The PDK used here is ASAP7 with modified .lib files: the timing, capacitance and power values were changed, while the .lef, .gds and wire RC files are unchanged. All results below are for the modified .lib, and differ from what the original PDK gives.

File: config.mk
export PLATFORM = asap7
export DESIGN_NAME = lli_wb_scheduler
export DESIGN_NICKNAME = d
export VERILOG_FILES = /design/src/rtl/lli_wb_scheduler.sv
export SDC_FILE = /design/constraint.sdc
export NUM_CORES = 1
export LEC_CHECK = 0
export BC_NLDM_LIB_FILES = /design/modified/asap7sc7p5t_AO_RVT_FF_nldm_211120.lib /design/modified/asap7sc7p5t_INVBUF_RVT_FF_nldm_220122.lib /design/modified/asap7sc7p5t_OA_RVT_FF_nldm_211120.lib /design/modified/asap7sc7p5t_SIMPLE_RVT_FF_nldm_211120.lib /design/modified/asap7sc7p5t_SEQ_RVT_FF_nldm_220123.lib
export BUFFER_PORTS_ARGS = -buffer_cell BUFx2_ASAP7_75t_R
export CORE_MARGIN = 1
export CORE_UTILIZATION = 45
export CORNER = BC
export CTS_CLUSTER_SIZE = 12
export DETAILED_ROUTE_END_ITERATION = 10
export PLACE_DENSITY = 0.84
export SYNTH_ARGS = -nofsm -noshare
export SYNTH_HDL_FRONTEND = slang
export SYNTH_SLANG_ARGS = --single-unit
File: constraint.sdc
# times in ps, capacitances in fF
create_clock -name clk -period 980 [get_ports clk]
set_input_delay 147 -clock clk [delete_from_list [all_inputs] [get_ports clk]]
set_output_delay 147 -clock clk [all_outputs]
set_load 1 [all_outputs]
File: src/rtl/lli_wb_scheduler.sv
// Scoreboard and shared write-port scheduler for the long-latency units (int div, fp div, fp sqrt).
// Optional macro LLI_WB_BYPASS_EN: a register being written back this cycle already reads as not busy.
module lli_wb_scheduler #(
    parameter int NUM_UNITS = 3,
    parameter int n         = 32,
    parameter int FP_type   = 0
) (
    input  logic                   clk,
    input  logic                   reset_n,
    input  logic                   issue_valid,
    input  logic [4:0]             issue_rd,
    input  logic [4:0]             rs1_id,
    input  logic [4:0]             rs2_id,
    input  logic [4:0]             rs3_id,
    input  logic [4:0]             rd_id,
    input  logic                   rd_used_id,
    output logic                   busy_rs1,
    output logic                   busy_rs2,
    output logic                   busy_rs3,
    output logic                   rd_not_busy,
    input  logic [NUM_UNITS-1:0]   unit_done,
    input  logic [NUM_UNITS*5-1:0] unit_rd,
    input  logic [NUM_UNITS*n-1:0] unit_result,
    output logic [NUM_UNITS-1:0]   unit_ack,
    input  logic                   pipe_wb_valid,
    output logic                   wb_en,
    output logic [4:0]             wb_rd,
    output logic [n-1:0]           wb_data,
    output logic                   collision,
    output logic [3:0]             pending_cnt,
    output logic                   lli_idle
);

    localparam int PTR_W = (NUM_UNITS > 1) ? $clog2(NUM_UNITS) : 1;

    logic [31:0]      busy;
    logic [31:0]      busy_nxt;
    logic [31:0]      set_mask;
    logic [31:0]      clr_mask;
    logic [31:0]      busy_view;
    logic [PTR_W-1:0] rr_ptr;
    logic [PTR_W-1:0] rr_ptr_nxt;
    logic [PTR_W-1:0] grant_idx;
    logic             grant_found;
    logic [5:0]       pop;
    logic [3:0]       cnt_nxt;
    logic             issue_set;

    logic [4:0]   rd_arr  [NUM_UNITS];
    logic [n-1:0] res_arr [NUM_UNITS];

    for (genvar k = 0; k < NUM_UNITS; k++) begin : g_unpack
        assign rd_arr[k]  = unit_rd[k*5 +: 5];
        assign res_arr[k] = unit_result[k*n +: n];
    end

    // Cyclic search starting at rr_ptr; first requester found wins.
    always_comb begin
        logic [PTR_W-1:0] cand;
        cand        = '0;
        grant_found = 1'b0;
        grant_idx   = '0;
        for (int i = 0; i < NUM_UNITS; i++) begin
            cand = PTR_W'((int'(rr_ptr) + i) % NUM_UNITS);
            if (!grant_found && unit_done[cand]) begin
                grant_found = 1'b1;
                grant_idx   = cand;
            end
        end
    end

    always_comb begin
        unit_ack = '0;
        if (grant_found) begin
            unit_ack[grant_idx] = 1'b1;
        end
    end

    assign wb_en     = grant_found;
    assign wb_rd     = grant_found ? rd_arr[grant_idx] : 5'd0;
    assign wb_data   = grant_found ? res_arr[grant_idx] : '0;
    assign collision = wb_en & pipe_wb_valid;

    always_comb begin
        rr_ptr_nxt = rr_ptr;
        if (grant_found) begin
            rr_ptr_nxt = (grant_idx == PTR_W'(NUM_UNITS - 1)) ? '0 : grant_idx + 1'b1;
        end
    end

    assign issue_set = issue_valid && !((FP_type == 0) && (issue_rd == 5'd0));
    assign set_mask  = issue_set ? (32'd1 << issue_rd) : 32'd0;
    assign clr_mask  = wb_en ? (32'd1 << wb_rd) : 32'd0;
    // Set is applied after clear so a same-register issue wins over its own writeback.
    assign busy_nxt  = (busy & ~clr_mask) | set_mask;

    // Counter tracks the population of the next scoreboard, so a clear of an idle bit cannot underflow.
    always_comb begin
        pop = '0;
        for (int i = 0; i < 32; i++) begin
            pop = pop + 6'(busy_nxt[i]);
        end
        cnt_nxt = (pop > 6'd15) ? 4'd15 : pop[3:0];
    end

    always_ff @(posedge clk or negedge reset_n) begin
        if (!reset_n) begin
            busy        <= '0;
            rr_ptr      <= '0;
            pending_cnt <= '0;
        end else begin
            busy        <= busy_nxt;
            rr_ptr      <= rr_ptr_nxt;
            pending_cnt <= cnt_nxt;
        end
    end

    always_comb begin
        busy_view = busy;
        if (FP_type == 0) begin
            busy_view[0] = 1'b0;
        end
`ifdef LLI_WB_BYPASS_EN
        if (wb_en) begin
            busy_view[wb_rd] = 1'b0;
        end
`else
`endif
    end

    assign busy_rs1    = busy_view[rs1_id];
    assign busy_rs2    = busy_view[rs2_id];
    assign busy_rs3    = busy_view[rs3_id];
    assign rd_not_busy = ~busy_view[rd_id] | ~rd_used_id;
    assign lli_idle    = (pending_cnt == 4'd0) && !(|unit_done);

endmodule
File: asap7_excerpts/config.mk
# From asap7/config.mk (excerpt)
# The design's config.mk overrides what is set with ?=.
export DONT_USE_CELLS          = *x1p*_ASAP7* *xp*_ASAP7*
export DONT_USE_CELLS          += SDF* ICG*
export MIN_ROUTING_LAYER       ?= M2
export MIN_CLK_ROUTING_LAYER   ?= M4
export MAX_ROUTING_LAYER       ?= M7
File: asap7_excerpts/tech.lef
# From asap7/lef/asap7_tech_1x_201209.lef (excerpt)
LAYER M1
  TYPE ROUTING ;
  DIRECTION VERTICAL ;
  PITCH 0.036 ;
  WIDTH 0.018 ;
END M1
LAYER M2
  TYPE ROUTING ;
  DIRECTION HORIZONTAL ;
  WIDTH 0.018 ;
  PITCH 0.045 0.036 ;
END M2
LAYER M3
  TYPE ROUTING ;
  DIRECTION VERTICAL ;
  PITCH 0.036 ;
  WIDTH 0.018 ;
END M3
LAYER M4
  TYPE ROUTING ;
  DIRECTION HORIZONTAL ;
  PITCH 0.048 ;
  WIDTH 0.024 ;
END M4
LAYER M5
  TYPE ROUTING ;
  DIRECTION VERTICAL ;
  PITCH 0.048 ;
  WIDTH 0.024 ;
END M5
LAYER M6
  TYPE ROUTING ;
  DIRECTION HORIZONTAL ;
  PITCH 0.064 ;
  WIDTH 0.032 ;
END M6
LAYER M7
  TYPE ROUTING ;
  DIRECTION VERTICAL ;
  PITCH 0.064 ;
  WIDTH 0.032 ;
  TYPE ROUTING ;
  DIRECTION VERTICAL ;
END M7
# From asap7/lef/asap7sc7p5t_28_R_1x_220121a.lef (excerpt)
SITE asap7sc7p5t
  CLASS CORE ;
  SIZE 0.054 BY 0.270 ;
END asap7sc7p5t
File: asap7_excerpts/setRC.tcl
# From asap7/setRC.tcl (excerpt)
# Resistance in kohm and capacitance in fF, per um of wire. Final timing uses extracted values instead.
set_layer_rc -layer M2 -resistance 4.62311E-02 -capacitance 1.84542E-01
set_layer_rc -layer M3 -resistance 3.63251E-02 -capacitance 1.53955E-01
set_layer_rc -layer M4 -resistance 2.03083E-02 -capacitance 1.89434E-01
set_layer_rc -layer M5 -resistance 1.93005E-02 -capacitance 1.71593E-01
set_layer_rc -layer M6 -resistance 1.18619E-02 -capacitance 1.76146E-01
set_layer_rc -layer M7 -resistance 1.25311E-02 -capacitance 1.47030E-01
set_wire_rc -signal -resistance 3.23151E-02 -capacitance 1.73323E-01
set_wire_rc -clock -resistance 5.13971E-02 -capacitance 1.44549E-01
File: asap7_excerpts/modified/cells.lib
/* modified .lib (not the original values) */
/* Excerpt of the modified library that the flow read. Cells: for some kinds of gate, the type with
   the most total area after synthesis of the first run. It also covers part of the worst setup path
   after layout of the first run. Delay tables are given for some arcs of that path, cut to the rows
   and columns near its slews and loads. Of an arc's conditions, only those that set its delay on
   the path are kept. Further tables are examples, with their first few index points only. Units and
   nominal conditions, the same in each file, are given once. Everything else is left out. */
/* /design/modified/asap7sc7p5t_AO_RVT_FF_nldm_211120.lib (modified) */
library (asap7sc7p5t_AO_RVT_FF_nldm_211120) {
  delay_model : table_lookup;
  capacitive_load_unit (1,ff);
  leakage_power_unit : "1pW";
  time_unit : "1ps";
  voltage_unit : "1V";
  nom_voltage : 0.77;
  lu_table_template (delay_template_7x7_x1) {
    variable_1 : input_net_transition;
    variable_2 : total_output_net_capacitance;
  }
  power_lut_template (power_template_7x7_x1) {
    variable_1 : input_transition_time;
    variable_2 : total_output_net_capacitance;
  }
  cell (AO21x1_ASAP7_75t_R) {
    area : 0.08748;
    leakage_power () {
      value : 34.4463;
    }
    pin (Y) {
      direction : output;
      function : "(A1 * A2) + (B)";
      timing () {
        related_pin : "B";
        timing_sense : positive_unate;
        timing_type : combinational;
        when : "(!A1 * A2)";
        cell_fall (delay_template_7x7_x1) {
          index_1 ("10, 20, 40, 80");
          index_2 ("0.72, 1.44, 2.88");
          values ( \
            "22.863, 25.9653, 31.3346", \
            "25.8288, 28.9619, 34.3636", \
            "30.4086, 33.6614, 39.1741", \
            "37.248, 40.6566, 46.3528" \
          );
        }
      }
      internal_power () {
        related_pin : "B";
        when : "(!A1 * !A2)";
        rise_power (power_template_7x7_x1) {
          index_1 ("5, 10, 20");
          index_2 ("0.72, 1.44, 2.88");
          values ( \
            "0.186844, 0.195635, 0.203257", \
            "0.177873, 0.185106, 0.192996", \
            "0.17262, 0.179177, 0.187509" \
          );
        }
      }
    }
    pin (A1) {
      direction : input;
      capacitance : 0.632408;
    }
    pin (A2) {
      direction : input;
      capacitance : 0.646856;
    }
    pin (B) {
      direction : input;
      capacitance : 0.647152;
    }
  }
}
/* /design/modified/asap7sc7p5t_INVBUF_RVT_FF_nldm_220122.lib (modified) */
library (asap7sc7p5t_INVBUF_RVT_FF_nldm_211120) {
  lu_table_template (delay_template_7x7_x1) {
    variable_1 : input_net_transition;
    variable_2 : total_output_net_capacitance;
  }
  cell (BUFx12f_ASAP7_75t_R) {
    area : 0.26244;
    pin (Y) {
      direction : output;
      function : "A";
      timing () {
        related_pin : "A";
        timing_sense : positive_unate;
        timing_type : combinational;
        cell_fall (delay_template_7x7_x1) {
          index_1 ("5, 10, 20");
          index_2 ("5.76, 11.52, 23.04");
          values ( \
            "16.5402, 18.8985, 22.8332", \
            "18.704, 21.0641, 25.0286", \
            "22.7673, 25.1456, 29.1337" \
          );
        }
      }
    }
    pin (A) {
      direction : input;
      capacitance : 2.13343;
    }
  }
  cell (BUFx2_ASAP7_75t_R) {
    area : 0.0729;
    leakage_power () {
      value : 63.4944;
    }
    pin (Y) {
      direction : output;
      function : "A";
    }
    pin (A) {
      direction : input;
      capacitance : 0.473174;
    }
  }
  cell (INVx1_ASAP7_75t_R) {
    area : 0.04374;
    leakage_power () {
      value : 16.9604;
    }
    pin (Y) {
      direction : output;
      function : "!A";
      timing () {
        related_pin : "A";
        timing_sense : negative_unate;
        timing_type : combinational;
        cell_rise (delay_template_7x7_x1) {
          index_1 ("20, 40");
          index_2 ("1.44, 2.88");
          values ( \
            "19.9895, 27.8085", \
            "26.6181, 37.0924" \
          );
        }
      }
    }
    pin (A) {
      direction : input;
      capacitance : 0.526461;
    }
  }
}
/* /design/modified/asap7sc7p5t_OA_RVT_FF_nldm_211120.lib (modified) */
library (asap7sc7p5t_OA_RVT_FF_nldm_211120) {
  lu_table_template (delay_template_7x7_x1) {
    variable_1 : input_net_transition;
    variable_2 : total_output_net_capacitance;
  }
  power_lut_template (power_template_7x7_x1) {
    variable_1 : input_transition_time;
    variable_2 : total_output_net_capacitance;
  }
  cell (OA211x2_ASAP7_75t_R) {
    area : 0.11664;
    leakage_power () {
      value : 68.1194;
    }
    pin (Y) {
      direction : output;
      function : "(A1 * B * C) + (A2 * B * C)";
      internal_power () {
        related_pin : "C";
        when : "(!A1 * A2 * B)";
        rise_power (power_template_7x7_x1) {
          index_1 ("5, 10");
          index_2 ("1.44, 2.88, 5.76");
          values ( \
            "0.251546, 0.258122, 0.268243", \
            "0.249213, 0.255566, 0.265775" \
          );
        }
      }
    }
    pin (A1) {
      direction : input;
      capacitance : 0.579048;
    }
    pin (A2) {
      direction : input;
      capacitance : 0.610348;
    }
    pin (B) {
      direction : input;
      capacitance : 0.467608;
    }
    pin (C) {
      direction : input;
      capacitance : 0.478569;
    }
  }
  cell (OAI22x1_ASAP7_75t_R) {
    area : 0.1458;
    pin (Y) {
      direction : output;
      function : "(!A1 * !A2) + (!B1 * !B2)";
      timing () {
        related_pin : "B2";
        timing_sense : negative_unate;
        timing_type : combinational;
        when : "(A1 * !A2 * !B1)";
        cell_fall (delay_template_7x7_x1) {
          index_1 ("20, 40");
          index_2 ("1.44, 2.88, 5.76, 11.52");
          values ( \
            "18.7165, 24.2169, 34.1897, 53.5366", \
            "22.4251, 28.8888, 40.1651, 60.4103" \
          );
        }
      }
    }
    pin (A1) {
      direction : input;
      capacitance : 1.28147;
    }
    pin (A2) {
      direction : input;
      capacitance : 1.42865;
    }
    pin (B1) {
      direction : input;
      capacitance : 1.1817;
    }
    pin (B2) {
      direction : input;
      capacitance : 1.33671;
    }
  }
}
/* /design/modified/asap7sc7p5t_SIMPLE_RVT_FF_nldm_211120.lib (modified) */
library (asap7sc7p5t_SIMPLE_RVT_FF_nldm_250407) {
  lu_table_template (delay_template_7x7) {
    variable_1 : input_net_transition;
    variable_2 : total_output_net_capacitance;
  }
  cell (AND3x1_ASAP7_75t_R) {
    area : 0.08748;
    cell_leakage_power : 48.3617;
    leakage_power () {
      value : 48.3617;
    }
    pin (Y) {
      direction : output;
      function : "(A * B * C)";
      timing () {
        related_pin : "A";
        timing_sense : positive_unate;
        timing_type : combinational;
        cell_rise (delay_template_7x7) {
          index_1 ("20, 40");
          index_2 ("0.72, 1.44, 2.88");
          values ( \
            "32.1515, 36.3718, 43.5921", \
            "37.6809, 41.9434, 49.3499" \
          );
        }
      }
    }
    pin (A) {
      direction : input;
      capacitance : 0.699055;
    }
    pin (B) {
      direction : input;
      capacitance : 0.655318;
    }
    pin (C) {
      direction : input;
      capacitance : 0.690596;
    }
  }
  cell (FAx1_ASAP7_75t_R) {
    area : 0.20412;
    cell_leakage_power : 107.618;
    leakage_power () {
      value : 107.618;
    }
    pin (CON) {
      direction : output;
      function : "(!A * !B) + (!A * !CI) + (!B * !CI)";
      timing () {
        related_pin : "CI";
        timing_sense : negative_unate;
        timing_type : combinational;
        when : "(!A * B)";
        cell_rise (delay_template_7x7) {
          index_1 ("10, 20, 40, 80");
          index_2 ("0.72, 1.44");
          values ( \
            "16.6882, 21.0644", \
            "20.1397, 24.4963", \
            "25.8021, 31.0997", \
            "33.431, 40.3786" \
          );
        }
      }
    }
    pin (SN) {
      direction : output;
      function : "(A * B * !CI) + (A * !B * CI) + (!A * B * CI) + (!A * !B * !CI)";
    }
    pin (A) {
      direction : input;
      capacitance : 1.92068;
    }
    pin (B) {
      direction : input;
      capacitance : 2.10746;
    }
    pin (CI) {
      direction : input;
      capacitance : 1.55221;
    }
  }
  cell (NAND2x1_ASAP7_75t_R) {
    area : 0.08748;
    cell_leakage_power : 39.4323;
    leakage_power () {
      value : 39.4323;
    }
    pin (Y) {
      direction : output;
      function : "(!A) + (!B)";
      timing () {
        related_pin : "A";
        timing_sense : negative_unate;
        timing_type : combinational;
        cell_rise (delay_template_7x7) {
          index_1 ("5, 10, 20");
          index_2 ("0.72, 1.44, 2.88");
          values ( \
            "7.67739, 9.65963, 13.5128", \
            "9.30004, 11.2941, 15.1735", \
            "12.1714, 14.544, 18.5764" \
          );
        }
      }
    }
    pin (A) {
      direction : input;
      capacitance : 0.852394;
    }
    pin (B) {
      direction : input;
      capacitance : 0.853634;
    }
  }
  cell (NOR2x1_ASAP7_75t_R) {
    area : 0.08748;
    cell_leakage_power : 32.5698;
    leakage_power () {
      value : 32.5698;
    }
    pin (Y) {
      direction : output;
      function : "(!A * !B)";
      timing () {
        related_pin : "A";
        timing_sense : negative_unate;
        timing_type : combinational;
        cell_rise (delay_template_7x7) {
          index_1 ("5, 10, 20");
          index_2 ("0.72, 1.44");
          values ( \
            "9.12969, 11.6715", \
            "10.7696, 13.3926", \
            "12.8823, 16.0096" \
          );
        }
      }
    }
    pin (A) {
      direction : input;
      capacitance : 0.784397;
    }
    pin (B) {
      direction : input;
      capacitance : 0.795017;
    }
  }
  cell (OR2x2_ASAP7_75t_R) {
    area : 0.08748;
    cell_leakage_power : 43.7876;
    leakage_power () {
      value : 43.7876;
    }
    pin (Y) {
      direction : output;
      function : "(A) + (B)";
      timing () {
        related_pin : "A";
        timing_sense : positive_unate;
        timing_type : combinational;
        cell_fall (delay_template_7x7) {
          index_1 ("5, 10");
          index_2 ("1.44, 2.88");
          values ( \
            "15.4568, 17.7419", \
            "16.5597, 18.8429" \
          );
        }
      }
    }
    pin (A) {
      direction : input;
      capacitance : 0.602825;
    }
    pin (B) {
      direction : input;
      capacitance : 0.600644;
    }
  }
  cell (TIEHIx1_ASAP7_75t_R) {
    area : 0.04374;
    cell_leakage_power : 0.467017;
    leakage_power () {
      value : 0.467017;
    }
    pin (H) {
      direction : output;
      function : "1";
    }
  }
  cell (XNOR2x2_ASAP7_75t_R) {
    area : 0.16038;
    cell_leakage_power : 83.3571;
    leakage_power () {
      value : 83.3571;
    }
    pin (Y) {
      direction : output;
      function : "(A * B) + (!A * !B)";
      timing () {
        related_pin : "A";
        timing_sense : negative_unate;
        timing_type : combinational;
        when : "!B";
        cell_fall (delay_template_7x7) {
          index_1 ("5, 10, 20");
          index_2 ("1.44, 2.88");
          values ( \
            "38.2959, 42.3437", \
            "40.5774, 44.6229", \
            "44.3264, 48.3541" \
          );
        }
      }
    }
    pin (A) {
      direction : input;
      capacitance : 0.909082;
    }
    pin (B) {
      direction : input;
      capacitance : 0.852046;
    }
  }
}
/* /design/modified/asap7sc7p5t_SEQ_RVT_FF_nldm_220123.lib (modified) */
library (asap7sc7p5t_SEQ_RVT_FF_nldm_220123) {
  lu_table_template (delay_template_7x7) {
    variable_1 : input_net_transition;
    variable_2 : total_output_net_capacitance;
  }
  power_lut_template (passive_power_template_7x1) {
    variable_1 : input_transition_time;
  }
  cell (DFFASRHQNx1_ASAP7_75t_R) {
    area : 0.37908;
    leakage_power () {
      value : 114.403;
    }
    pin (QN) {
      direction : output;
      function : "IQN";
      timing () {
        related_pin : "CLK";
        timing_sense : non_unate;
        timing_type : rising_edge;
        cell_rise (delay_template_7x7) {
          index_1 ("5, 10");
          index_2 ("0.72, 1.44");
          values ( \
            "40.6383, 44.5234", \
            "42.3049, 46.2011" \
          );
        }
      }
    }
    pin (CLK) {
      direction : input;
      capacitance : 0.488057;
      internal_power () {
        when : "(!D * !RESETN * !SETN * !QN)";
        rise_power (passive_power_template_7x1) {
          index_1 ("5, 10, 20");
          values ( \
            "0.438195, 0.431855, 0.425713" \
          );
        }
      }
    }
    pin (D) {
      direction : input;
      capacitance : 0.604726;
    }
    pin (RESETN) {
      direction : input;
      capacitance : 0.778822;
    }
    pin (SETN) {
      direction : input;
      capacitance : 1.12953;
    }
    ff (IQN,IQNN) {
      clear : "!SETN";
      clocked_on : "CLK";
      next_state : "!D";
      preset : "!RESETN";
    }
  }
}
The following results are with the modified .lib, not the original.
==> Use of the excerpt's cells after synthesis of the first run <==
{ "synth_cells_by_type": {"columns": ["cell_type", "count", "area_um2"], "rows": [
  ["DFFASRHQNx1", 38, 14.405],
  ["OA211x2", 90, 10.498],
  ["AO21x1", 92, 8.048],
  ["NAND2x1", 61, 5.336],
  ["FAx1", 25, 5.103],
  ["AND3x1", 47, 4.112],
  ["BUFx2", 53, 3.864],
  ["INVx1", 85, 3.718],
  ["OR2x2", 39, 3.412],
  ["NOR2x1", 22, 1.925],
  ["XNOR2x2", 3, 0.481],
  ["OAI22x1", 3, 0.437],
  ["TIEHIx1", 1, 0.044],
  ["types not in the excerpt (25)", 150, 17.102],
  ["all cells", 709, 78.484]
]} }

==> Worst setup path after layout of the first run, arc by arc <==
Extracted parasitics: loads include the wires, and delays are computed at the effective capacitance, not at the whole load.
{ "layout_launch": {"path_kind": "input port to flip-flop", "port_arrival_ps": 147.0} }
{ "layout_arcs": {"columns": ["cell_type", "pins", "edge_in_out", "input_wire_delay_ps", "input_slew_ps", "load_cap_fF", "arc_delay_ps"], "rows": [
  ["BUFx12f", "A -> Y", "fall -> fall", 0.4, 1.4, 4.56, 14.4],
  ["OR2x2", "A -> Y", "fall -> fall", 0.5, 8.0, 1.42, 16.1],
  ["OA21x2", "B -> Y", "fall -> fall", 0.1, 7.3, 1.49, 22.3],
  ["AO21x2", "A2 -> Y", "fall -> fall", 0.1, 14.3, 5.32, 35.7],
  ["INVx8", "A -> Y", "fall -> rise", 0.4, 26.0, 5.76, 16.3],
  ["OA31x2", "A1 -> Y", "rise -> rise", 0.5, 19.5, 4.53, 51.2],
  ["OA21x2", "B -> Y", "rise -> rise", 0.5, 32.5, 2.81, 38.8],
  ["AND3x1", "A -> Y", "rise -> rise", 0.3, 22.0, 1.55, 37.4],
  ["OAI22x1", "B2 -> Y", "rise -> fall", 0.2, 23.4, 3.16, 25.8],
  ["FAx1", "B -> CON", "fall -> rise", 0.6, 44.2, 1.55, 34.3],
  ["FAx1", "CON -> SN", "rise -> fall", 0.0, 43.1, 0.79, 16.2],
  ["INVx1", "A -> Y", "fall -> rise", 0.1, 30.4, 2.07, 27.4],
  ["[... 6 more ...]", null, null, null, null, null, null],
  ["INVx1", "A -> Y", "fall -> rise", 0.0, 26.6, 2.06, 25.9],
  ["FAx1", "A -> SN", "rise -> fall", 0.2, 32.9, 0.57, 34.8],
  ["INVx1", "A -> Y", "fall -> rise", 0.0, 26.7, 1.60, 23.1],
  ["FAx1", "CI -> SN", "rise -> fall", 0.1, 28.3, 1.33, 45.6],
  ["AO21x1", "B -> Y", "fall -> fall", 0.1, 34.6, 2.07, 34.7],
  ["FAx1", "A -> CON", "fall -> rise", 0.1, 20.4, 1.23, 23.1],
  ["INVx1", "A -> Y", "rise -> fall", 0.1, 38.4, 1.67, 23.6],
  ["FAx1", "CI -> CON", "fall -> rise", 0.1, 29.7, 0.86, 23.8],
  ["XOR2x2", "A -> Y", "rise -> rise", 0.1, 34.1, 0.95, 46.1],
  ["XNOR2x2", "A -> Y", "rise -> fall", 0.1, 13.0, 1.02, 40.5],
  ["XNOR2x2", "A -> Y", "fall -> rise", 0.1, 12.8, 0.72, 33.5],
  ["OR2x2", "B -> Y", "rise -> rise", 0.1, 11.9, 0.66, 13.3]
]} }
{ "layout_path_end": {"arrival_ps": 1024.7, "required_time_ps": 1024.6, "slack_ps": -0.2} }

The following results are with the modified .lib, not the original.
==> results.md, run 1 <==
- Status: complete, but fails checks
- Violated checks: setup timing
- Synth Flop Type: DFFASRHQNx1
- Initial drt markers: 232
- Worst reg-to-reg setup slack: 12 ps
- Via count: 7781
- DIE WIDTH: 15.2 µm
- Fraction of the cycle the final worst path needs: 1.00
- # rows: 48
- Hold Path Class: register to register
- Die area: 231 µm²
- Slowest cell on crit path: OA31x2
- Number of port buffers: 194
- Gate count after technology mapping: 709
- Share of layout cells above drive strength 1: 0.497
- Die height: 15.2 µm
- Final min period: 980 ps
- Std-Cell Core Area: 171 µm²
- Global-route wire length before repair: 3.47 mm
- Fillers: 904
- Gr ovfl total: 0
- Clock root buffer: BUFx4
- CP peak stage delay: 51 ps
- Hold Path Stages: 1
- Relative slew margins: 0.438
- Hold Crit Endpoint: busy[11]
- GRT Overall Usage: 0.115
- Reg clk slew, reported paths: 24 ps
- Crit path max fanout: 6
- Starting Density: 0.460
- # DRC: 0
- Io pins: 195
- WP buf/inv: 8
- DP HPWL: 1.84 mm
- Post-synthesis register bit count: 38
- Wire length per cell: 2.11 µm
- Reg2reg start: rr_ptr[1]
- Post-route core utilization: 0.594
- NumNets Final: 1142
- Finished Cell Area: 101 µm²
- Layout Skew: 3.09 ps
- Critical Path RT: 1025 ps
- DP Area: 99.0 µm²
- CTS tree: done
- Total Wirelength: 2.26 mm
- DRT antenna net count: 0
- Synth cell types: 38
- H-tree depth: 2
- Worst hold start: busy[11]
- Global placement routability congestion: 0.619
- RSZ-0062 raised after global routing: true
- Largest net degree at the start of global routing: 39
- Asr flop ratio synth: 1.00
- Drt via density: 7.27
- Number of synthesis warnings: 1
- Slew @ Worst Pin: 180 ps
- Bufs on Longest Clock Path: 2
- Clk sinks: 38
- Arr. time, crit path: 1025 ps
- Pre-antenna DRT Iters: 4
- R2R Path End: pending_cnt[3]
- Setup Crit Path Kind: input pin to register
- Mapped cell area: 78.5 µm²
- PnR worst setup slack: -0.152 ps
- Number of CTS-inserted buffers: 5
- Register area share after synthesis: 0.184
- Peak Freq: 1020 MHz
- Critical Path Start Type: input pin
- Worst Setup End Kind: register
- Pins Over Slew Limit: 0
- Most frequent CP cell: FAx1
- Clk Latency, worst-skew pair: 58 ps
- Antenna cells: 0
- Reg2reg path depth: 26
- Final setup violation count: 1
- Area growth from synthesis to layout: 29.2%
- Max Cap Viol: 0
- Number of global-route vias before repair: 7150
- Crit-path leading delay family: adder cells
- Synthesized area per cell: 0.111 µm²
- Final hold violations: 0
==> cells by family (layout without fill, tap and decap cells) <==
| group | Yosys count | in the layout | synth area share |
|---|---|---|---|
| AOI/OAI and AO/OA | 258 | 258 | 0.360 |
| xor gates and xnor gates | 5 | 5 | 0.0102 |
| adders and majority gates | 27 | 27 | 0.0684 |
| buffers and inverters | 145 | 373 | 0.106 |
| DFF | 38 | 38 | 0.184 |
| other | 1 | 38 | 0.000557 |
| and+or+nand+nor | 235 | 235 | 0.271 |
==> flip-flops by register name (all words and copies together), names as in the netlist <==
| name | cells |
|---|---|
| busy | 32 |
| pending_cnt | 4 |
| rr_ptr | 2 |
==> Yosys cell counts, types with 3 or more instances <==
master       count  area share
OAI22x1          3      0.0056
AND2x2          16       0.018
NAND3x1          3      0.0061
OR2x2           39       0.043
OAI21x1         25       0.037
XNOR2x2          3      0.0061
INVx1           85       0.047
AND3x1          47       0.052
OA21x2          24       0.031
OR4x1            3      0.0039
FAx1            25       0.065
OR3x1           29       0.032
BUFx2           53       0.049
OA22x2           7       0.013
AOI21x1          4      0.0059
DFFASRHQNx1     38        0.18
NOR3x1           3      0.0061
NAND2x1         61       0.068
AND4x1           7      0.0091
OR5x1            3      0.0045
AO21x1          92        0.10
OA31x2           4       0.011
OA211x2         90        0.13
AO32x1           4      0.0059
NOR2x1          22       0.025
==> cells in the final DEF (no fill, tap or decap), drive strengths merged, types with 4 or more instances in the layout <==
| cell | synthesis | layout |
|---|---|---|
| OA21 | 24 | 24 |
| FA | 25 | 25 |
| TIEHI | 1 | 38 |
| AND2 | 16 | 16 |
| AND3 | 47 | 47 |
| AO21 | 92 | 92 |
| OAI21 | 25 | 25 |
| AND4 | 7 | 7 |
| OR2 | 39 | 39 |
| OR3 | 30 | 30 |
| DFFASRHQN | 38 | 38 |
| OA211 | 90 | 90 |
| OA31 | 4 | 4 |
| BUF | 56 | 281 |
| NOR2 | 22 | 22 |
| INV | 89 | 92 |
| NAND2 | 61 | 61 |
| AO32 | 4 | 4 |
| OA22 | 7 | 7 |
| AOI21 | 4 | 4 |
==> final cells by class <==
class	instances	area, µm²	area share
clock buffers	5	0.510	0.00503
clock inverters	3	0.292	0.00288
inverters	89	4.10	0.0404
multi-input cells	525	55.9	0.551
flip-flops and latches	38	14.4	0.142
well taps	96	2.80	0.0276
tie cells	38	1.66	0.0164
repair buffers	276	21.8	0.215
==> per-stage QoR <==
step / TNS, ps / cells / worst slack (ps) / hold WS [ps]
6_report: -0.152 / 1070 / -0.152 / 54.3
3_5_place_dp: -178 / 1050 / -83.6 / 53.8
4_1_cts: -0.302 / 1066 / -0.302 / 54.3
5_1_grt: -40.5 / 1070 / -30.3 / 56.9
2_1_floorplan: -196 / 746 / -111 / 43.7
3_3_place_gp: -122 / 1050 / -68.7 / 54.1
==> worst max path at each step <==
stage,start,endpoint,slack (ps),depth (start not counted)
final,unit_done[1],pending_cnt[3],-0.2,28
after global routing,unit_done[1],pending_cnt[3],-30,28
after CTS,unit_done[1],pending_cnt[3],-0.3,28
after detailed placement,unit_done[1],pending_cnt[3],-84,28
after global placement,unit_done[1],pending_cnt[3],-69,28
after floorplan,unit_done[1],pending_cnt[3],-111,29
==> repair_timing <==
action,CTS,global route
gates resized for setup,3,9
setup buffers,8,5
hold buffers,0,0
endpoints found under the setup margin,2,2
pin swaps,7,10
==> per-layer routing <==
| metal | up-vias | wire length, µm | global-route usage |
|---|---|---|---|
| M1 | 2911 | - | - |
| M2 | 4043 | 660 | 0.225 |
| M3 | 699 | 1150 | 0.246 |
| M4 | 128 | 334 | 0.0529 |
| M5 | 0 | 114 | 0.0368 |
| M6 | 0 | 0 | 0 |
| M7 | - | 0 | 0 |
Power of run 1 is left out: the tool's default activity adds up to more than one toggle a clock period on the data nets, which glitch-free logic cannot reach.
==> inputs of run 2 (changes only) <==
--- a/config.mk
+++ b/config.mk
@@ -12,7 +12,7 @@
 export CORNER = BC
 export CTS_CLUSTER_SIZE = 12
 export DETAILED_ROUTE_END_ITERATION = 10
-export PLACE_DENSITY = 0.84
+export PLACE_DENSITY = 0.75
 export SYNTH_ARGS = -nofsm -noshare
 export SYNTH_HDL_FRONTEND = slang
 export SYNTH_SLANG_ARGS = --single-unit
The following results are with the modified .lib, not the original.
==> results.md, run 2 (synthesis results as in run 1) <==
- Bufs on Longest Clock Path: 2 (unchanged)
- Number of port buffers: 194 (unchanged)
- Drt via density: 7.06 (-2.9%)
- Number of CTS-inserted buffers: 5 (unchanged)
- DRT antenna net count: 0 (unchanged)
- Clk Latency, worst-skew pair: 57 ps (about the same)
- Share of layout cells above drive strength 1: 0.493 (-0.00415)
- Max Cap Viol: 0 (unchanged)
- Hold Path Stages: 1 (unchanged)
- # rows: 48 (unchanged)
- Worst reg-to-reg setup slack: 36 ps (+24 ps)
- H-tree depth: 2 (unchanged)
- Final setup violation count: 0 (-1)
- DP HPWL: 1.80 mm (-2.3%)
- Slew @ Worst Pin: 187 ps (+7.23 ps)
- Final min period: 966 ps (-13.8 ps)
- Die height: 15.2 µm (unchanged)
- Clk sinks: 38 (unchanged)
- Most frequent cells in the layout: 192 x BUFx2, 91 x AO21x1, 90 x OA211x2, 84 x INVx1, 73 x BUFx3
- DIE WIDTH: 15.2 µm (unchanged)
- Status: finished clean
- Arr. time, crit path: 1011 ps (-14 ps)
- Reg clk slew, reported paths: 24 ps (about the same)
- Gr ovfl total: 0 (unchanged)
- R2R Path End: pending_cnt[3]
- Initial drt markers: 264 (+14%)
- Largest register by flop count: busy
- Std-Cell Core Area: 171 µm² (unchanged)
- Critical Path RT: 1024 ps (about the same)
- Global placement routability congestion: 0.608 (-1.7%)
- Critical Path Start Type: input pin
- Commonest non-fill, non-tap cell in the layout: BUFx2
- Setup Crit Path Kind: input pin to register
- Global Route M4 Usage: 0.0448 (-0.00807)
- Pre-antenna DRT Iters: 4 (unchanged)
- Relative slew margins: 0.416 (-0.0226)
- Reg2reg path depth: 26 (unchanged)
- Final hold violations: 0 (unchanged)
- Number of global-route vias before repair: 6790 (-5.0%)
- Crit path max fanout: 5 (-1)
- CP Launch Point: unit_done[1]
- Wire length per cell: 2.05 µm (-2.6%)
- Via count: 7514 (-3.4%)
- Layout Skew: 2.86 ps (-0.235 ps)
- Clock root buffer: BUFx4
- # DRC: 0 (unchanged)
- Reg2reg start: rr_ptr[1]
- Worst Setup EP: pending_cnt[3]
- Biggest regs: busy x32, pending_cnt x4, rr_ptr x2
- Worst Setup End Kind: register
- Pins Over Slew Limit: 0 (unchanged)
- Die area: 231 µm² (unchanged)
- Starting Density: 0.460 (unchanged)
- Fillers: 964 (+6.6%)
- RSZ-0062 raised after global routing: true
- M3 global-route usage: 0.224 (-0.0223)
- Total Wirelength: 2.18 mm (-3.2%)
- Post-route core utilization: 0.590 (-0.00350)
- Largest net degree at the start of global routing: 39 (unchanged)
- Peak Freq: 1030 MHz (+1.4%)
- Io pins: 195 (unchanged)
- Cts hold-fix bufs: 0 (unchanged)
- Most used routing layer: M2
- Global-route wire length before repair: 3.40 mm (-2.1%)
- Fraction of the cycle the final worst path needs: 0.986 (-0.0141)
- M2 Use GR: 0.244 (+0.0190)
- Max FFs per register: 32 (unchanged)
- Area growth from synthesis to layout: 28.4%
- Antenna cells: 0 (unchanged)
- Hold Path Class: register to register
- CTS tree: done
- GRT Overall Usage: 0.114 (-0.00169)
- NumNets Final: 1136 (-0.53%)
-- run 2: cell type report --
| cell class | count | area (µm²) | area share |
|---|---|---|---|
| clock buffer | 5 | 0.510 | 0.00506 |
| clock inverter | 3 | 0.292 | 0.00289 |
| inverter | 89 | 4.08 | 0.0405 |
| multi-input combinational | 525 | 55.9 | 0.554 |
| sequential | 38 | 14.4 | 0.143 |
| tap | 96 | 2.80 | 0.0278 |
| tie | 38 | 1.66 | 0.0165 |
| timing repair buffer | 270 | 21.2 | 0.210 |
-- run 2: critical path: stages --
cell     delay (ps)
BUFx12f          13
OR2x2            14
OA21x2           28
AO21x2           37
INVx8            14
OA31x2           42
AOI21x1          36
AND3x1           41
OAI21x1          22
FAx1             52
INVx1            24
FAx1             49
INVx1            23
FAx1             37
INVx1            26
FAx1             35
INVx1            25
FAx1             35
INVx1            23
FAx1             46
AO21x1           35
FAx1             24
INVx1            24
FAx1             24
XOR2x2           46
XNOR2x2          40
XNOR2x2          33
OR2x2            13
-- run 2: repair_timing --
action                     in CTS  in global routing
pin swaps                       0                  8
gates resized for setup         2                  8
setup endpoints to repair       2                  2
setup buffers                   0                  5
-- run 2: how the worst min path moves through the flow --
| stage | end | slack, ps | start |
|---|---|---|---|
| 2_1_floorplan | busy[0] | 44 | busy[0] |
| 3_3_place_gp | busy[11] | 53 | busy[11] |
| 3_5_place_dp | busy[15] | 55 | busy[15] |
| 4_1_cts | busy[15] | 55 | busy[15] |
| 5_1_grt | busy[11] | 58 | busy[11] |
| 6_report | busy[11] | 55 | busy[11] |
-- run 2: layer usage --
| layer | wire length [µm] | vias to the layer above |
|---|---|---|
| M3 | 1040 | 560 |
| M4 | 290 | 126 |
| M1 | - | 2899 |
| M5 | 136 | 2 |
| M2 | 714 | 3927 |
| M6 | 0 | 0 |
| M7 | 0 | - |
-- run 2: metrics by stage --
step,setup WS [ps],hold WS [ps],cells,instance area (µm²),setup TNS [ps]
after floorplan,-111,43.7,746,80.3,-196
after global placement,-67.5,53.2,1052,99.2,-116
after detailed placement,-72.5,54.7,1052,99.2,-148
after CTS,1.77,55.0,1060,100,0
after global routing,-22.2,57.5,1064,101,-25.8
final,13.7,55.0,1064,101,0
Power of run 2 is left out for the same reason.
==> inputs of run 3 (changes only) <==
--- a/config.mk
+++ b/config.mk
@@ -5,6 +5,7 @@
 export SDC_FILE = /design/constraint.sdc
 export NUM_CORES = 1
 export LEC_CHECK = 0
+export ABC_AREA = 1
 export BC_NLDM_LIB_FILES = /design/modified/asap7sc7p5t_AO_RVT_FF_nldm_211120.lib /design/modified/asap7sc7p5t_INVBUF_RVT_FF_nldm_220122.lib /design/modified/asap7sc7p5t_OA_RVT_FF_nldm_211120.lib /design/modified/asap7sc7p5t_SIMPLE_RVT_FF_nldm_211120.lib /design/modified/asap7sc7p5t_SEQ_RVT_FF_nldm_220123.lib
 export BUFFER_PORTS_ARGS = -buffer_cell BUFx2_ASAP7_75t_R
 export CORE_MARGIN = 1
@@ -12,7 +13,7 @@
 export CORNER = BC
 export CTS_CLUSTER_SIZE = 12
 export DETAILED_ROUTE_END_ITERATION = 10
-export PLACE_DENSITY = 0.75
+export PLACE_DENSITY = 0.74
 export SYNTH_ARGS = -nofsm -noshare
 export SYNTH_HDL_FRONTEND = slang
 export SYNTH_SLANG_ARGS = --single-unit
The following results are with the modified .lib, not the original.
==> results.md, run 3 <==
- Worst Setup End Kind: register
- CP peak stage delay: 55 ps (+3 ps)
- Clk Latency, worst-skew pair: 59 ps (+2 ps)
- Slowest cell on crit path: FAx1
- Share of layout cells above drive strength 1: 0.352 (-0.141)
- Total Wirelength: 2.27 mm (+4.0%)
- Max FFs per register: 32 (unchanged)
- Bufs on Longest Clock Path: 2 (unchanged)
- Number of synthesis warnings: 1 (unchanged)
- Finished Layout Cells: 1069 (+0.47%)
- Hold Path Class: register to register
- Area growth from synthesis to layout: 21.1%
- Post-CTS Setup Inserts: 0 (unchanged)
- GRT Overall Usage: 0.112 (-0.00174)
- Biggest regs: busy x32, pending_cnt x4, rr_ptr x2
- Crit path max fanout: 11 (+6)
- Synth cell count leaders: 174 x NAND2x1, 109 x INVx1, 101 x AO21x1
- Initial drt markers: 294 (+11%)
- Via count: 7524 (+0.13%)
- Synthesized area per cell: 0.111 µm² (+0.17%)
- Cell taking the most area after synthesis: NAND2x1
- Most frequent cells in the layout: 194 x BUFx2, 174 x NAND2x1, 109 x INVx1, 101 x AO21x1
- Critical Path Start Type: input pin
- Global placement routability congestion: 0.621 (+2.1%)
- Largest register by flop count: busy
- Fraction of the cycle the final worst path needs: 0.936 (-0.0499)
- Status: finished clean
- Relative slew margins: 0.444 (+0.0284)
- Pre-antenna DRT Iters: 4 (unchanged)
- Asr flop ratio synth: 1.00 (unchanged)
- Drt via density: 7.04 (-0.34%)
- Std-Cell Core Area: 183 µm² (+7.2%)
- DRT antenna net count: 0 (unchanged)
- CTS tree: done
- Max Cap Viol: 0 (unchanged)
- Critical Path RT: 1025 ps (about the same)
- Top cell type's share of synthesized area: 0.182 (-0.00125)
- Gate count after technology mapping: 753 (+6.2%)
- Register area share after synthesis: 0.173 (-0.0110)
- CTS resizes: 0 (-2)
- Mapped cell area: 83.5 µm² (+6.4%)
- Post-route core utilization: 0.553 (-0.0374)
- Synth Flop Type: DFFASRHQNx1
- Number of global-route vias before repair: 6824 (+0.50%)
- Setup Crit Path Kind: input pin to register
- Reg clk slew, reported paths: 25 ps (about the same)
- DP HPWL: 1.85 mm (+3.2%)
- Hold slack: 67.1 ps (+12.2 ps)
- Largest cells by area after synthesis: NAND2x1 18%, DFFASRHQNx1 17%, AO21x1 11%, FAx1 6.1%, INVx1 5.7%
- Final min period: 917 ps (-48.9 ps)
- Pins Over Slew Limit: 0 (unchanged)
- Clock root buffer: BUFx4
- Die height: 15.6 µm (+2.7%)
- Slew @ Worst Pin: 178 ps (-9.09 ps)
- Wire length per cell: 2.13 µm (+3.5%)
- Number of port buffers: 194 (unchanged)
- H-tree depth: 2 (unchanged)
- Final hold violations: 0 (unchanged)
- Peak Freq: 1090 MHz (+5.3%)
- Post-synthesis register bit count: 38 (unchanged)
- Clk sinks: 38 (unchanged)
- Starting Density: 0.456 (-0.00328)
- Number of CTS-inserted buffers: 5 (unchanged)
- NumNets Final: 1137 (+0.088%)
- Layout Skew: 4.43 ps (+1.57 ps)
- Reg2reg path depth: 34 (+31%)
- Largest net degree at the start of global routing: 53 (+36%)
- Cts hold-fix bufs: 0 (unchanged)
- # DRC: 0 (unchanged)
- Die area: 244 µm² (+5.5%)
- Placed insts: 1061 (+0.86%)
- # rows: 50 (+4.2%)
- Io pins: 195 (unchanged)
- Final setup violation count: 0 (unchanged)
- Hold Path Stages: 2 (+1)
- Global-route wire length before repair: 3.53 mm (+3.7%)
- Most common cell in the netlist: NAND2x1
- Antenna cells: 0 (unchanged)
- Gr ovfl total: 0 (unchanged)
- Synth cell types: 41 (+7.9%)
- Arr. time, crit path: 962 ps (-48 ps)
- DIE WIDTH: 15.6 µm (+2.7%)
- Commonest non-fill, non-tap cell in the layout: BUFx2
- RSZ-0062 raised after global routing: false
-- run 3: cell count changes after synthesis, moves of 10 or more --
cell     delta
AND2x2     -14
AND3x1     -33
AO32x1     +14
BUFx2      -20
INVx1      +24
NAND2x1   +113
NAND2x2    +15
NAND3x1    +19
OA211x2    -56
OR2x2      -35
OR3x1      -25
OR4x1      +10
-- run 3: worst max-delay path: cells and delay by family --
family / cells / cell delay [ps]
AO/OA/AOI/OAI: 1 / 31
XOR/XNOR: 1 / 39
adder cells (fa/ha/maj): 8 / 295
buffers and inverters: 10 / 236
AND/OR/NAND/NOR: 12 / 209
-- run 3: stage by stage --
stage | setup WS (ps) | TNS (ps) | area (µm²)
6_report | 62.6 | 0 | 101
5_1_grt | 19.9 | 0 | 101
4_1_cts | 58.9 | 0 | 101
3_5_place_dp | -2.23 | -2.23 | 100
3_3_place_gp | 7.64 | 0 | 100
2_1_floorplan | 14.6 | 0 | 85.1
-- run 3: final cells by class --
cell class,instances,area [µm²]
well taps,100,2.92
inverters,120,5.83
fillers,1033,81.8
tie cells,38,1.66
multi-input cells,549,59.4
repair buffers,216,16.2
clock buffers,5,0.510
flip-flops and latches,38,14.4
clock inverters,3,0.292
-- run 3: cell families after synthesis --
| logic type | Yosys count | share of synthesized area |
|---|---|---|
| DFF | 38 | 0.173 |
| and+or+nand+nor | 299 | 0.369 |
| adders and majority gates | 26 | 0.0627 |
| AOI/OAI and AO/OA | 219 | 0.269 |
| xor gates and xnor gates | 5 | 0.00960 |
| buffers and inverters | 165 | 0.116 |
| other | 1 | 0.000524 |
-- run 3: path summary, 6_finish.rpt --
| check | startpoint | end | slack, ps |
|---|---|---|---|
| setup / recovery | unit_done[0] | pending_cnt[3] | 63 |
| hold / removal | busy[0] | busy[0] | 67 |
| setup reg to reg | rr_ptr[0] | pending_cnt[3] | 69 |
| hold reg to reg | busy[0] | busy[0] | 67 |
| max in group asynchronous | reset_n | busy[12] | 825 |
| min in group asynchronous | reset_n | pending_cnt[1] | 109 |
-- run 3: metal layers --
metal  vias to the layer above  routed length [µm]  track usage
M5                           0                 124       0.0350
M2                        3953                 763        0.251
M6                           0                   0            0
M7                           -                   0            0
M4                         115                 321       0.0507
M1                        2863                   -            -
M3                         593                1060        0.212
Power of run 3 is left out for the same reason.
